--- src/rtl/lut_ram_pkg.sv ---
//------------------------------------------------------------------------------
// Module  : lut_ram_pkg
// Brief   : Shared types and geometry defaults for the LUT RAM and its controller.
// Rev     : 1.0 - initial release
//------------------------------------------------------------------------------
`default_nettype none

package lut_ram_pkg;

    localparam int LUT_WIDTH = 32;
    localparam int LUT_DEPTH = 32;

    typedef enum logic [0:0] {
        CLEAR = 1'b0,
        RUN   = 1'b1
    } ctrl_state_t;

endpackage

`default_nettype wire

--- src/rtl/rr_arb2.sv ---
//------------------------------------------------------------------------------
// Module  : rr_arb2
// Brief   : Two-input round-robin arbiter; a tie goes to the requester that did
//           not win last time.
// Rev     : 1.0 - initial release
//------------------------------------------------------------------------------
`default_nettype none

module rr_arb2 (
    input  logic [1:0] req_i,
    input  logic       enable_i,
    input  logic       last_winner_i,
    output logic [1:0] gnt_o
);

    // last_winner_i == 1 means requester 1 won last, so requester 0 takes a tie
    assign gnt_o[0] = enable_i & req_i[0] & (~req_i[1] |  last_winner_i);
    assign gnt_o[1] = enable_i & req_i[1] & (~req_i[0] | ~last_winner_i);

endmodule

`default_nettype wire

--- src/rtl/lut_ram_ctrl.sv ---
//------------------------------------------------------------------------------
// Module  : lut_ram_ctrl
// Brief   : LUT RAM write-side controller: clears the RAM after reset or on
//           request, then shares the write port between two requesters.
// Rev     : 1.0 - initial release
//------------------------------------------------------------------------------
`default_nettype none

module lut_ram_ctrl
    import lut_ram_pkg::*;
#(
    parameter int WIDTH      = LUT_WIDTH,
    parameter int DEPTH      = LUT_DEPTH,
    parameter int ADDR_WIDTH = $clog2(DEPTH)
) (
    input  logic                  clk,
    input  logic                  rst_n,
    input  logic                  clear_i,
    input  logic                  req0_i,
    input  logic [ADDR_WIDTH-1:0] addr0_i,
    input  logic [WIDTH-1:0]      data0_i,
    output logic                  gnt0_o,
    input  logic                  req1_i,
    input  logic [ADDR_WIDTH-1:0] addr1_i,
    input  logic [WIDTH-1:0]      data1_i,
    output logic                  gnt1_o,
    output logic                  ram_wr_en_o,
    output logic [ADDR_WIDTH-1:0] ram_wr_addr_o,
    output logic [WIDTH-1:0]      ram_wr_data_o,
    output logic                  init_done_o
);

    localparam logic [ADDR_WIDTH-1:0] LAST_ADDR = ADDR_WIDTH'(DEPTH - 1);
    localparam logic [ADDR_WIDTH-1:0] ONE_ADDR  = ADDR_WIDTH'(1);

    ctrl_state_t           state_q, state_d;
    logic [ADDR_WIDTH-1:0] cnt_q, cnt_d;
    logic                  last_winner_q, last_winner_d;
    logic                  wr_en_q, wr_en_d;
    logic [ADDR_WIDTH-1:0] wr_addr_q, wr_addr_d;
    logic [WIDTH-1:0]      wr_data_q, wr_data_d;
    logic                  init_done_q, init_done_d;

    logic                  arb_en;
    logic [1:0]            arb_gnt;

    assign arb_en = (state_q == RUN) && !clear_i;

    rr_arb2 u_arb (
        .req_i         ({req1_i, req0_i}),
        .enable_i      (arb_en),
        .last_winner_i (last_winner_q),
        .gnt_o         (arb_gnt)
    );

    assign gnt0_o = arb_gnt[0];
    assign gnt1_o = arb_gnt[1];

    always_comb begin
        state_d       = state_q;
        cnt_d         = cnt_q;
        last_winner_d = last_winner_q;
        wr_en_d       = 1'b0;
        wr_addr_d     = wr_addr_q;
        wr_data_d     = wr_data_q;
        init_done_d   = init_done_q;

        case (state_q)
            CLEAR: begin
                wr_en_d   = 1'b1;
                wr_addr_d = cnt_q;
                wr_data_d = '0;
                if (cnt_q == LAST_ADDR) begin
                    state_d     = RUN;
                    cnt_d       = '0;
                    init_done_d = 1'b1;
                end else begin
                    cnt_d = cnt_q + ONE_ADDR;
                end
            end
            RUN: begin
                if (clear_i) begin
                    // Word 0 is written on the very next edge, so the walk
                    // resumes from word 1 and the clear still spans DEPTH cycles.
                    state_d     = CLEAR;
                    cnt_d       = ONE_ADDR;
                    init_done_d = 1'b0;
                    wr_en_d     = 1'b1;
                    wr_addr_d   = '0;
                    wr_data_d   = '0;
                end else if (arb_gnt[0]) begin
                    wr_en_d       = 1'b1;
                    wr_addr_d     = addr0_i;
                    wr_data_d     = data0_i;
                    last_winner_d = 1'b0;
                end else if (arb_gnt[1]) begin
                    wr_en_d       = 1'b1;
                    wr_addr_d     = addr1_i;
                    wr_data_d     = data1_i;
                    last_winner_d = 1'b1;
                end
            end
            default: begin
                state_d = CLEAR;
                cnt_d   = '0;
            end
        endcase
    end

    always_ff @(posedge clk or negedge rst_n) begin
        if (!rst_n) begin
            state_q       <= CLEAR;
            cnt_q         <= '0;
            last_winner_q <= 1'b1;
            wr_en_q       <= 1'b0;
            wr_addr_q     <= '0;
            wr_data_q     <= '0;
            init_done_q   <= 1'b0;
        end else begin
            state_q       <= state_d;
            cnt_q         <= cnt_d;
            last_winner_q <= last_winner_d;
            wr_en_q       <= wr_en_d;
            wr_addr_q     <= wr_addr_d;
            wr_data_q     <= wr_data_d;
            init_done_q   <= init_done_d;
        end
    end

    assign ram_wr_en_o   = wr_en_q;
    assign ram_wr_addr_o = wr_addr_q;
    assign ram_wr_data_o = wr_data_q;
    assign init_done_o   = init_done_q;

endmodule

`default_nettype wire

--- config.mk ---
export PLATFORM = ihp-sg13g2
export DESIGN_NAME = lut_ram_ctrl
export DESIGN_NICKNAME = d
export VERILOG_FILES = /design/src/rtl/lut_ram_pkg.sv /design/src/rtl/rr_arb2.sv /design/src/rtl/lut_ram_ctrl.sv
export SDC_FILE = /design/constraint.sdc
export NUM_CORES = 1
export LEC_CHECK = 0
export BUFFER_PORTS_ARGS = -buffer_cell sg13g2_buf_2
export CAP_MARGIN = 25
export CORE_MARGIN = 24
export CORE_UTILIZATION = 25
export CTS_CLUSTER_DIAMETER = 80
export DETAILED_ROUTE_END_ITERATION = 8
export SETUP_SLACK_MARGIN = 0.3
export SYNTH_ARGS = -nofsm -noshare
export SYNTH_HDL_FRONTEND = slang
export SYNTH_SLANG_ARGS = --single-unit
--- constraint.sdc ---
create_clock -name clk -period 3.5 [get_ports clk]
set_input_delay 0.7 -clock clk [delete_from_list [all_inputs] [get_ports clk]]
set_output_delay 0.7 -clock clk [all_outputs]
set_load 0.01 [all_outputs]
--- ihp-sg13g2_excerpts/config.mk ---
# From ihp-sg13g2/config.mk (excerpt)
# The design's config.mk overrides what is set with ?=.
export DONT_USE_CELLS += \
sg13g2_lgcp_1 \
sg13g2_sighold \
sg13g2_slgcp_1 \
sg13g2_dfrbp_2
export IO_PLACER_V ?= Metal2
export IO_PLACER_H ?= Metal3
export CORE_MARGIN ?= 17.5
export PLACE_DENSITY ?= 0.65
export MIN_ROUTING_LAYER    ?= Metal2
export MAX_ROUTING_LAYER    ?= Metal5
--- ihp-sg13g2_excerpts/tech.lef ---
# From ihp-sg13g2/lef/sg13g2_tech.lef (excerpt)
LAYER Metal1
  TYPE ROUTING ;
  DIRECTION HORIZONTAL ;
  PITCH 0.42 ;
  WIDTH 0.16 ;
END Metal1
LAYER Metal2
  TYPE ROUTING ;
  DIRECTION VERTICAL ;
  PITCH 0.48 ;
  WIDTH 0.20 ;
END Metal2
LAYER Metal3
  TYPE ROUTING ;
  DIRECTION HORIZONTAL ;
  PITCH 0.42 ;
  WIDTH 0.20 ;
END Metal3
LAYER Metal4
  TYPE ROUTING ;
  DIRECTION VERTICAL ;
  PITCH 0.48 ;
  WIDTH 0.20 ;
END Metal4
LAYER Metal5
  TYPE ROUTING ;
  DIRECTION HORIZONTAL ;
  PITCH 0.42 ;
  WIDTH 0.20 ;
END Metal5
# From ihp-sg13g2/lef/sg13g2_stdcell.lef (excerpt)
SITE CoreSite
  CLASS CORE ;
  SIZE 0.48 BY 3.78 ;
END CoreSite
--- ihp-sg13g2_excerpts/setRC.tcl ---
# From ihp-sg13g2/setRC.tcl (excerpt)
# kohm/um and pF/um, for estimates until the routed wires are extracted.
set_layer_rc -layer Metal2 -resistance 2.53519E-03 -capacitance 1.69121E-04
set_layer_rc -layer Metal3 -resistance 1.54329E-03 -capacitance 1.82832E-04
set_layer_rc -layer Metal4 -resistance 6.31424E-04 -capacitance 1.66454E-04
set_layer_rc -layer Metal5 -resistance 6.84051E-04 -capacitance 8.57431E-05
set_wire_rc -signal -resistance 2.07259E-03 -capacitance 1.73072E-04
set_wire_rc -clock -resistance 2.48603E-03 -capacitance 1.44812E-04
--- ihp-sg13g2_excerpts/cells.lib ---
/* Excerpt of the cell library that the flow read, with its values unchanged. It holds, for a
   selection of cell families, the type with the most instances after synthesis of the first run.
   Some cells of the worst setup path after synthesis of the first run are included. Delay tables
   are given for some arcs of that path. The other tables are samples, cut to their first index
   points. Other cells, attributes and tables are omitted. */
/* ihp-sg13g2/lib/sg13g2_stdcell_typ_1p20V_25C.lib */
library (sg13g2_stdcell_typ_1p20V_25C) {
  delay_model : table_lookup;
  capacitive_load_unit (1,pf);
  leakage_power_unit : "1pW";
  time_unit : "1ns";
  voltage_unit : "1V";
  nom_temperature : 25;
  nom_voltage : 1.2;
  operating_conditions (sg13g2_stdcell_typ_1p20V_25C) {
    process : 1;
    temperature : 25;
    voltage : 1.2;
  }
  lu_table_template (TIMING_DELAY_7x7ds1) {
    variable_1 : input_net_transition;
    variable_2 : total_output_net_capacitance;
  }
  power_lut_template (passive_POWER_7x1ds1) {
    variable_1 : input_transition_time;
  }
  cell (sg13g2_and2_1) {
    area : 9.072;
    cell_leakage_power : 137.61;
    pin (X) {
      direction : "output";
      function : "(A*B)";
    }
    pin (A) {
      direction : "input";
      capacitance : 0.00254256;
    }
    pin (B) {
      direction : "input";
      capacitance : 0.00253612;
    }
  }
  cell (sg13g2_buf_2) {
    area : 9.072;
    pin (X) {
      direction : "output";
      function : "A";
      timing () {
        related_pin : "A";
        timing_sense : positive_unate;
        timing_type : combinational;
        cell_rise (TIMING_DELAY_7x7ds1) {
          index_1 ("0.0186, 0.0966, 0.174, 0.3294, 0.6408, 1.263, 2.5074");
          index_2 ("0.001, 0.0468, 0.078, 0.1296, 0.216, 0.36, 0.6");
          values ( \
            "0.0560683, 0.126202, 0.169967, 0.241918, 0.362315, 0.562233, 0.895548", \
            "0.0935084, 0.164723, 0.20844, 0.280341, 0.400506, 0.601202, 0.934418", \
            "0.117733, 0.190429, 0.234213, 0.306203, 0.42641, 0.626761, 0.960431", \
            "0.152792, 0.229717, 0.272788, 0.344359, 0.46425, 0.664215, 0.997503", \
            "0.200937, 0.287749, 0.330368, 0.401223, 0.520785, 0.719891, 1.05289", \
            "0.26609, 0.368462, 0.411913, 0.48229, 0.601108, 0.800279, 1.13212", \
            "0.354724, 0.48041, 0.528316, 0.600564, 0.719995, 0.917843, 1.24889" \
          );
        }
      }
    }
    pin (A) {
      direction : "input";
      capacitance : 0.00261926;
    }
  }
  cell (sg13g2_dfrbpq_1) {
    area : 48.9888;
    cell_leakage_power : 510.516;
    pin (Q) {
      direction : "output";
      function : "IQ";
    }
    pin (CLK) {
      direction : "input";
      capacitance : 0.00276968;
      internal_power () {
        rise_power (passive_POWER_7x1ds1) {
          index_1 ("0.0186, 0.0966");
          values ( \
            "0.0110468, 0.0106605" \
          );
        }
      }
    }
    pin (D) {
      direction : "input";
      capacitance : 0.00141962;
    }
    pin (RESET_B) {
      direction : "input";
      capacitance : 0.00508666;
    }
    ff (IQ,IQN) {
      clear : "RESET_B'";
      clocked_on : "CLK";
      next_state : "D";
    }
  }
  cell (sg13g2_mux2_1) {
    area : 18.144;
    cell_leakage_power : 246.339;
    pin (X) {
      direction : "output";
      function : "(!S*A0)+(S*A1)";
    }
    pin (A0) {
      direction : "input";
      capacitance : 0.00278055;
    }
    pin (A1) {
      direction : "input";
      capacitance : 0.00288461;
    }
    pin (S) {
      direction : "input";
      capacitance : 0.00505031;
    }
  }
  cell (sg13g2_nand2_1) {
    area : 7.2576;
    pin (Y) {
      direction : "output";
      function : "!(A*B)";
      timing () {
        related_pin : "B";
        timing_sense : negative_unate;
        timing_type : combinational;
        cell_rise (TIMING_DELAY_7x7ds1) {
          index_1 ("0.0186, 0.0966, 0.174, 0.3294, 0.6408, 1.263, 2.5074");
          index_2 ("0.001, 0.0234, 0.039, 0.0648, 0.108, 0.18, 0.3");
          values ( \
            "0.0264791, 0.090237, 0.133536, 0.204924, 0.324401, 0.523744, 0.855106", \
            "0.0522366, 0.133473, 0.178013, 0.249646, 0.36911, 0.568743, 0.899858", \
            "0.0659379, 0.1681, 0.217453, 0.29175, 0.411651, 0.610547, 0.942475", \
            "0.0840519, 0.222351, 0.284003, 0.369849, 0.497313, 0.699015, 1.03054", \
            "0.106256, 0.301444, 0.384298, 0.495999, 0.649235, 0.869541, 1.20945", \
            "0.131124, 0.403961, 0.522651, 0.673976, 0.877915, 1.15026, 1.53505", \
            "0.154918, 0.530652, 0.699457, 0.919187, 1.20134, 1.57142, 2.06205" \
          );
        }
      }
    }
    pin (A) {
      direction : "input";
      capacitance : 0.00288593;
    }
    pin (B) {
      direction : "input";
      capacitance : 0.00297812;
    }
  }
}
==> Word-level counts from Yosys, hierarchy flattened <==
Cells that the tools add are included.
{ "totals": {"ff_bits": 46, "latch_bits": 0, "ramBits": 0, "romBits": 0, "memories": 0} }
{ "classes": {"addsub": 1, "multipliers": 0, "n_div": 0, "magnitude_cmp": 0, "n_eq_ne": 4, "shift": 0, "mux": 23, "bitwise_logic": 11, "reduce_logical": 5} }
{ "ops": {"columns": ["op", "n"], "rows": [
  ["two-way mux 32 bit", 3],
  ["case mux 32 bit (2 select lines)", 1],
  ["two-way mux 5 bit", 5],
  ["case mux 5 bit (2 select lines)", 2],
  ["two-way mux 1 bit", 9],
  ["case mux 1 bit (2 select lines)", 3],
  ["adder 5 x 1 -> 5 bit (second input constant)", 1],
  ["== test 5 bit (second input constant)", 1],
  ["NOT 1 bit", 5],
  ["AND 1 bit", 4],
  ["!= test 2 bit (second input constant)", 2],
  ["!= test 4 bit (second input constant)", 1],
  ["AND reduction 3 bit", 1],
  ["OR 1 bit", 2],
  ["AND reduction 2 bit", 1],
  ["nonzero test 2 bit", 1],
  ["logical AND 1 bit", 1],
  ["logical NOT 1 bit", 1]
]} }

==> Logic depth before layout (Yosys ltp) <==
Gate-level depths: netlist of the first run.
{ "logic_depth": {"word_depth": 8, "ltp_mapped": 8, "ltp_nobuf": 5} }

==> Cells and area by module <==
Synthesis of the first run repeated with hierarchy kept, for this count alone.
{ "unflattened": {"cells_unflattened": 246, "area_unflattened_um2": 4487.0} }
{ "by_module_without_submodules": {"columns": ["module", "n_inst", "cells_per_inst", "area_per_inst_um2"], "rows": [
  ["lut_ram_ctrl", 1, 241, 4430.8],
  ["rr_arb2", 1, 5, 56.2]
]} }

==> Worst setup path before layout of the first run <==
No wires, ideal clock.
{ "synth_timing": {"path_kind": "input to output", "from": "input port req1_i", "to": "output port gnt0_o", "arrival_time_ns": 1.401, "setup_slack_ns": 1.399, "cell_stages": 6, "n_path_buf": 3, "cell_sequence": "nand2_1 > and2_1 > buf_4 > buf_2 > buf_2 > and2_1"} }
{ "synth_between": {"elab_chain_len": 3} }
{ "synth_rtl": {"columns": ["item", "line_no", "text"], "rows": [
  ["from (decl)", "lut_ram_ctrl.sv:23", "input logic req1_i,"],
  ["NOT 1 bit", "rr_arb2.sv:17", "assign gnt_o[0] = enable_i & req_i[0] & (~req_i[1] | last_winner_i);"],
  ["OR 1 bit", "rr_arb2.sv:17", null],
  ["AND 1 bit", "rr_arb2.sv:17", null],
  ["to (decl)", "lut_ram_ctrl.sv:22", "output logic gnt0_o,"]
]} }
No other way between the ends.

==> Worst setup path after layout of the first run <==
Same ends and word-level chain as after synthesis.

==> The excerpt's cells in the synthesized netlist of the first run <==
{ "synth_cells_by_type": {"columns": ["cell", "n", "total_area_um2"], "rows": [
  ["mux2_1", 50, 907.2],
  ["dfrbpq_1", 46, 2253.5],
  ["and2_1", 27, 244.9],
  ["nand2_1", 24, 174.2],
  ["buf_2", 2, 18.1],
  ["other types (19)", 82, 785.4],
  ["all cells", 231, 4383.4]
]} }

==> Worst setup path after synthesis of the first run, arc by arc <==
No wires, ideal clock.
{ "synth_launch": {"path_kind": "input to output", "port_arrival_ns": 0.7000} }
{ "synth_path_arcs": {"columns": ["cell", "arc", "edges", "input_transition_ns", "fanout", "output_load_pF", "cell_delay_ns"], "rows": [
  ["nand2_1", "B -> Y", "fall -> rise", 0.0000, 6, 0.0178, 0.0652],
  ["and2_1", "B -> X", "rise -> rise", 0.0832, 2, 0.0062, 0.1125],
  ["buf_4", "A -> X", "rise -> rise", 0.0399, 10, 0.0485, 0.1212],
  ["buf_2", "A -> X", "rise -> rise", 0.0648, 10, 0.0425, 0.1424],
  ["buf_2", "A -> X", "rise -> rise", 0.0962, 10, 0.0305, 0.1392],
  ["and2_1", "B -> X", "rise -> rise", 0.0740, 1, 0.0100, 0.1207]
]} }
{ "synth_capture": {"arrival_time_ns": 1.4012, "t_required_ns": 2.8000, "setup_slack_ns": 1.3988} }

==> impl_metrics.yaml, run 1 <==
finish:
  layout.nets: 450
  final_area_um2: 5603
  areaGrowthSynthToFinish_pct: 27.81
  layout-drive-gt1-share_pct: 34.77
  num_antenna_cells: 0
worst_setup_path:
  crit_fanout: 7
  crit_family: "simple AND/OR/NAND/NOR gates"
  required_ns: 2.80
  critPathLaunchType: "input pin"
  path_cells: "buf_2 > nand2_1 > and2_1 > and2_1 > buf_2"
  crit_type: "in -> out"
  cp.arrival_ns: 1.31
  max_stage_delay_ns: 0.20
  worstPathBufferInverterCount: 2
  crit_slowest_cell: "and2_1"
  end_kind: "output port"
clocking:
  htreeDepth: 3
  cts_tree: "done"
  clock_sinks: 46
  cts.path.max_buffers: 2
  cts_setup_buffers: 0
  tritoncts.num_buffers: 9
  clk_latency_ns: 0.23
  root_buffer: "buf_4"
  hold_buffers: 0
  ctsResizeCount: 0
  clk_pin_slew_worst_paths_ns: 0.05
sta:
  rsz0062_at_grt: "false"
  fmaxAchievable_mhz: 496.5
  period_minus_slack_ns: 2.014
  fin_crit_sh_pct: 57.54
  worst_slack_ns: 1.486
  finalSetupTns_ns: 0
  holdWs_ns: 0.2907
  finalHoldViolations: 0
  slew_violations: 0
  worst-slew-pin-transition_ns: 0.2376
  final-setup-viol-count: 0
  drv_fanout: 0
  skew_ns: 0.003768
  relSlewSlack_pct: 90.52
routing:
  drt-initial-drc-count: 102
  drt.antenna.violating_nets: 0
  drc: 0
  wl_per_cell_um: 31.35
  vias_per_cell: 5.582
  dr.pass1.iters: 6
  vias: 2071
  wl_um: 11630
logic_synthesis:
  ys_seq_area_share_pct: 51.41
  synth_cell_types: 24
  synth-seq-cells: 46
  synth_area_um2: 4384
  syn_avg_cell_area_um2: 18.98
  syn_inst: 231
  synth_fp_nets: 310
  yosys_warnings: 1
floorplan:
  ios: 120
  core_area_um2: 16960
  die_w_um: 180.4
  fp-row-count: 34
  n_tap_cell: 0
  start_util_pct: 25.84
  die_height_um: 180.4
  die-area_um2: 32550
placed_design:
  portBuffers: 119
  dp_hpwl_um: 9670
  dpl-instance-area_um2: 5461
  post-place-ws_ns: 1.288
  gp_congestion: 0.5585
pwr:
  finalPower_mw: 1.349
  power.internal_mw: 1.059
  p_sw_share_pct: 21.41
  comb_power_share_pct: 20.2
  leakagePower_nw: 735.4
  p_sw_mw: 0.2888
  p_clk_share_pct: 16.0
  seq_power_share_pct: 63.8
  ir_drop_mv: 2.517
  power_density_nw_per_um2: 240.7
flow_run:
  maxCapViolCount: 0
status:
  status: "completed"
grt:
  grt_max_degree: 9
  grt_overflow: 0
  grt_pass1_vias: 2251
  track_usage_pct: 4.759
  grt_pass1_wl_um: 17140
  antenna_found_initial: 0
min_path:
  hp-class: "reg -> reg"
==> Yosys cell counts <==
cell / number / share of area [%]
mux2_1: 50 / 21
dfrbpq_1: 46 / 51
and2_1: 27 / 5.6
nand2_1: 24 / 4.0
nand3_1: 18 / 3.7
o21ai_1: 11 / 2.3
a21oi_1: 10 / 2.1
inv_1: 10 / 1.2
buf_1: 7 / 1.2
a22oi_1: 5 / 1.2
buf_4: 3 / 0.99
buf_8: 3 / 1.6
nor2_1: 3 / 0.50
buf_2: 2 / 0.41
nand2b_1: 2 / 0.41
nand4_1: 2 / 0.50
a21o_1: 1 / 0.29
and3_1: 1 / 0.29
and4_1: 1 / 0.33
nand3b_1: 1 / 0.29
nor2_2: 1 / 0.25
nor2b_1: 1 / 0.21
or2_1: 1 / 0.21
xor2_1: 1 / 0.33
==> routing by layer <==
layer   GRT usage [%]  wire length (µm)  vias up
Metal2          12.66              6626      945
Metal5              0                 0        -
Metal3          7.014              4935       15
Metal1              -                 -     1111
Metal4              0                70        0
==> area by class of cell <==
| cell class | count | area, µm² |
|---|---|---|
| fill | 1132 | 11360 |
| sequential | 46 | 2253 |
| multi-input combinational | 160 | 1892 |
| timing repair buffer | 144 | 1261 |
| clock buffer | 9 | 130.6 |
| inverter | 10 | 54.43 |
| clock inverter | 2 | 10.89 |
==> per-stage QoR <==
step,cells,utilization [%]
6_report,371,33.03
5_1_grt,371,33.03
4_1_cts,371,33.03
3_5_place_dp,360,32.19
3_3_place_gp,360,32.19
2_1_floorplan,231,-
==> worst reg2reg max path, stage by stage (launching register included) <==
cell	delay, ns
dfrbpq_1	0.19
nand2_1	0.10
and2_1	0.21
buf_1	0.21
buf_1	0.19
buf_1	0.25
mux2_1	0.22
mux2_1	0.12
==> power by group through the flow <==
stage	combinational [mW]	clock (mW)	sequential [mW]
floorplan	0.160	0	0.872
global placement	0.271	0	0.869
detailed placement	0.274	0	0.871
CTS	0.278	0.226	0.860
global route	0.301	0.245	0.867
finish	0.272	0.216	0.860
==> cells by family after synthesis <==
group | Yosys count | synth area share [%]
AOI/OAI and AO/OA | 27 | 5.873
and+or+nand+nor | 82 | 16.27
DFF | 46 | 51.41
muxes | 50 | 20.70
xor gates and xnor gates | 1 | 0.3311
buffers and inverters | 25 | 5.422
==> state kept, by name, indices dropped and copies added, names as in the netlist <==
name	count
cnt_q	5
init_done_o	1
last_winner_q	1
ram_wr_addr_o	5
ram_wr_data_o	32
ram_wr_en_o	1
state_q	1
==> worst paths after layout <==
path                                                   start  slack, ns                       endpoint  depth (start not counted)
worst max register to register     last_winner_q$_DFFE_PN1P_       1.90  ram_wr_data_o[14]$_DFFE_PN0P_                          7
worst max-delay path                                  req1_i       1.49                         gnt0_o                          5
worst min-delay path            ram_wr_addr_o[4]$_DFFE_PN0P_       0.29   ram_wr_addr_o[4]$_DFFE_PN0P_                          2
max in group asynchronous                              rst_n       2.23  ram_wr_data_o[26]$_DFFE_PN0P_                          3
min in group asynchronous                              rst_n       0.71  ram_wr_data_o[29]$_DFFE_PN0P_                          1
worst min register to register  ram_wr_addr_o[4]$_DFFE_PN0P_       0.29   ram_wr_addr_o[4]$_DFFE_PN0P_                          2
==> cells in the final DEF, fill, tap and decap left out, drive strengths merged <==
cell    instances
a22oi           5
a21o            1
o21ai          11
or2             1
nand3b          1
and4            1
nand3          18
nor2            4
and3            1
and2           27
mux2           50
nand2          24
inv            12
buf           153
a21oi          10
dfrbpq         46
nor2b           1
xor2            1
nand4           2
nand2b          2
Note: power is estimated with default switching activity, not from simulation.
==> inputs of run 2 (changes only) <==
==> constraint.sdc (replaced) <==
create_clock -name clk -period 1.7 [get_ports clk]
set_input_delay 0.34 -clock clk [delete_from_list [all_inputs] [get_ports clk]]
set_output_delay 0.34 -clock clk [all_outputs]
set_load 0.01 [all_outputs]
==> impl_metrics.yaml, run 2 (synthesis gave the netlist of run 1 again) <==
clocking:
  root_buffer: "buf_4"
  htreeDepth: 3
  cts.path.max_buffers: 2
  clk_pin_slew_worst_paths_ns: 0.05
  hold_buffers: 0
  tritoncts.num_buffers: 9
  cts_tree: "done"
  clk_latency_ns: 0.23
  clock_sinks: 46
routing:
  vias: 2076
  dr.pass1.iters: 4
  drt-initial-drc-count: 99
  wl_per_cell_um: 31.17
  vias_per_cell: 5.492
  metal3WireLength_um: 4937
  wl_um: 11780
  drc: 0
  dr_wl_metal4_um: 50
  top_layer: "Metal4"
  drt.antenna.violating_nets: 0
  wl_metal2_um: 6795
finish:
  final_common_cell: "buf_2"
  utilization_pct: 33.71
  areaGrowthSynthToFinish_pct: 30.46
  num_antenna_cells: 0
  fillCellCount: 1121
  layout.nets: 457
  layout-drive-gt1-share_pct: 37.30
  final_cell_mix: "buf_2 (128), mux2_1 (50), dfrbpq_1 (46)"
  largest_reg_flops: 32
pwr:
  power_density_nw_per_um2: 489.2
  leakagePower_nw: 731.4
  finalPower_mw: 2.798
  ir_drop_mv: 5.415
floorplan:
  die_height_um: 180.4
  start_util_pct: 25.84
  core_area_um2: 16960
  fp-row-count: 34
  die_w_um: 180.4
  die-area_um2: 32550
  n_tap_cell: 0
  ios: 120
sta:
  relSlewSlack_pct: 88.41
  period_minus_slack_ns: 1.250
  fin_crit_sh_pct: 73.52
  finalSetupTns_ns: 0
  skew_ns: 0.004532
  fmaxAchievable_mhz: 800.1
  rsz0062_at_grt: "false"
  slew_violations: 0
  worst-slew-pin-transition_ns: 0.2906
  final-setup-viol-count: 0
  drv_fanout: 0
  finalHoldViolations: 0
worst_setup_path:
  startpoint: "state_q$_DFF_PN0_"
  end_kind: "output port"
  r2r_end: "ram_wr_data_o[14]$_DFFE_PN0P_"
  crit_type: "reg -> out"
  ff2ff_path_depth: 5
  rrSetupSlack_ns: 0.45
  crit_end: "gnt1_o"
  critPathLaunchType: "flop"
  crit_fanout: 8
  cp.arrival_ns: 0.91
  rr_startpoint: "state_q$_DFF_PN0_"
  required_ns: 1.36
grt:
  grt_max_degree: 9
  grt_pass1_vias: 2311
  track_usage_pct: 4.924
  grt_pass1_wl_um: 17640
  antenna_found_initial: 0
  grt_overflow: 0
flow_run:
  maxCapViolCount: 0
status:
  status: "completed"
min_path:
  hp-class: "reg -> reg"
placed_design:
  portBuffers: 119
  dp_hpwl_um: 9876
  gp_congestion: 0.5551
-- run 2: cell types whose count changed in the layout (fill, tap and decap cells not counted), sizes merged --
cell  before  now
buf      153  160
-- run 2: cell type report --
type	instances	area, µm²	area share, %
Sequential cell	46	2253	39.40
Multi-Input combinational cell	160	1892	33.09
Timing Repair Buffer	151	1377	24.08
Clock buffer	9	130.6	2.284
Inverter	10	54.43	0.9518
Clock inverter	2	10.89	0.1904
-- run 2: stage by stage --
stage	setup slack, ns	hold slack (ns)	area, µm²	cells
final	0.4501	0.2947	5719	378
after global routing	0.3296	0.2771	5719	378
after CTS	0.3721	0.2870	5717	378
after detailed placement	0.2724	0.2868	5576	367
after global placement	0.3134	0.2787	5576	367
after floorplan	0.3188	0.2825	4384	231
-- run 2: worst max-delay path, stage by stage, from the launching register on --
cell      delay [ns]
dfrbpq_1        0.18
nor2b_1         0.11
buf_2           0.14
and3_1          0.15
buf_2           0.10
-- run 2: repair_timing --
action | 4_1_cts | 5_1_grt
setup endpoints to repair | 0 | 1
resized for setup | 0 | 1
setup buffers | 0 | 0
-- run 2: metal layers --
layer	up-vias	GRT usage [%]
Metal1	1121	-
Metal2	943	12.91
Metal3	12	7.402
Metal4	0	0
Metal5	-	0
-- run 2: power breakdown --
group / internal [mW] / switching, mW
Sequential: 1.69 / 0.0797
Clock: 0.198 / 0.244
Combinational: 0.308 / 0.274
-- run 2: worst min path at each step --
stage,start,endpoint,depth (start not counted)
floorplan,cnt_q[4]$_DFFE_PN0P_,cnt_q[4]$_DFFE_PN0P_,2
global placement,ram_wr_addr_o[4]$_DFFE_PN0P_,ram_wr_addr_o[4]$_DFFE_PN0P_,2
detailed placement,ram_wr_addr_o[4]$_DFFE_PN0P_,ram_wr_addr_o[4]$_DFFE_PN0P_,2
CTS,data1_i[27],ram_wr_data_o[27]$_DFFE_PN0P_,3
global route,data1_i[22],ram_wr_data_o[22]$_DFFE_PN0P_,3
finish,ram_wr_addr_o[4]$_DFFE_PN0P_,ram_wr_addr_o[4]$_DFFE_PN0P_,2
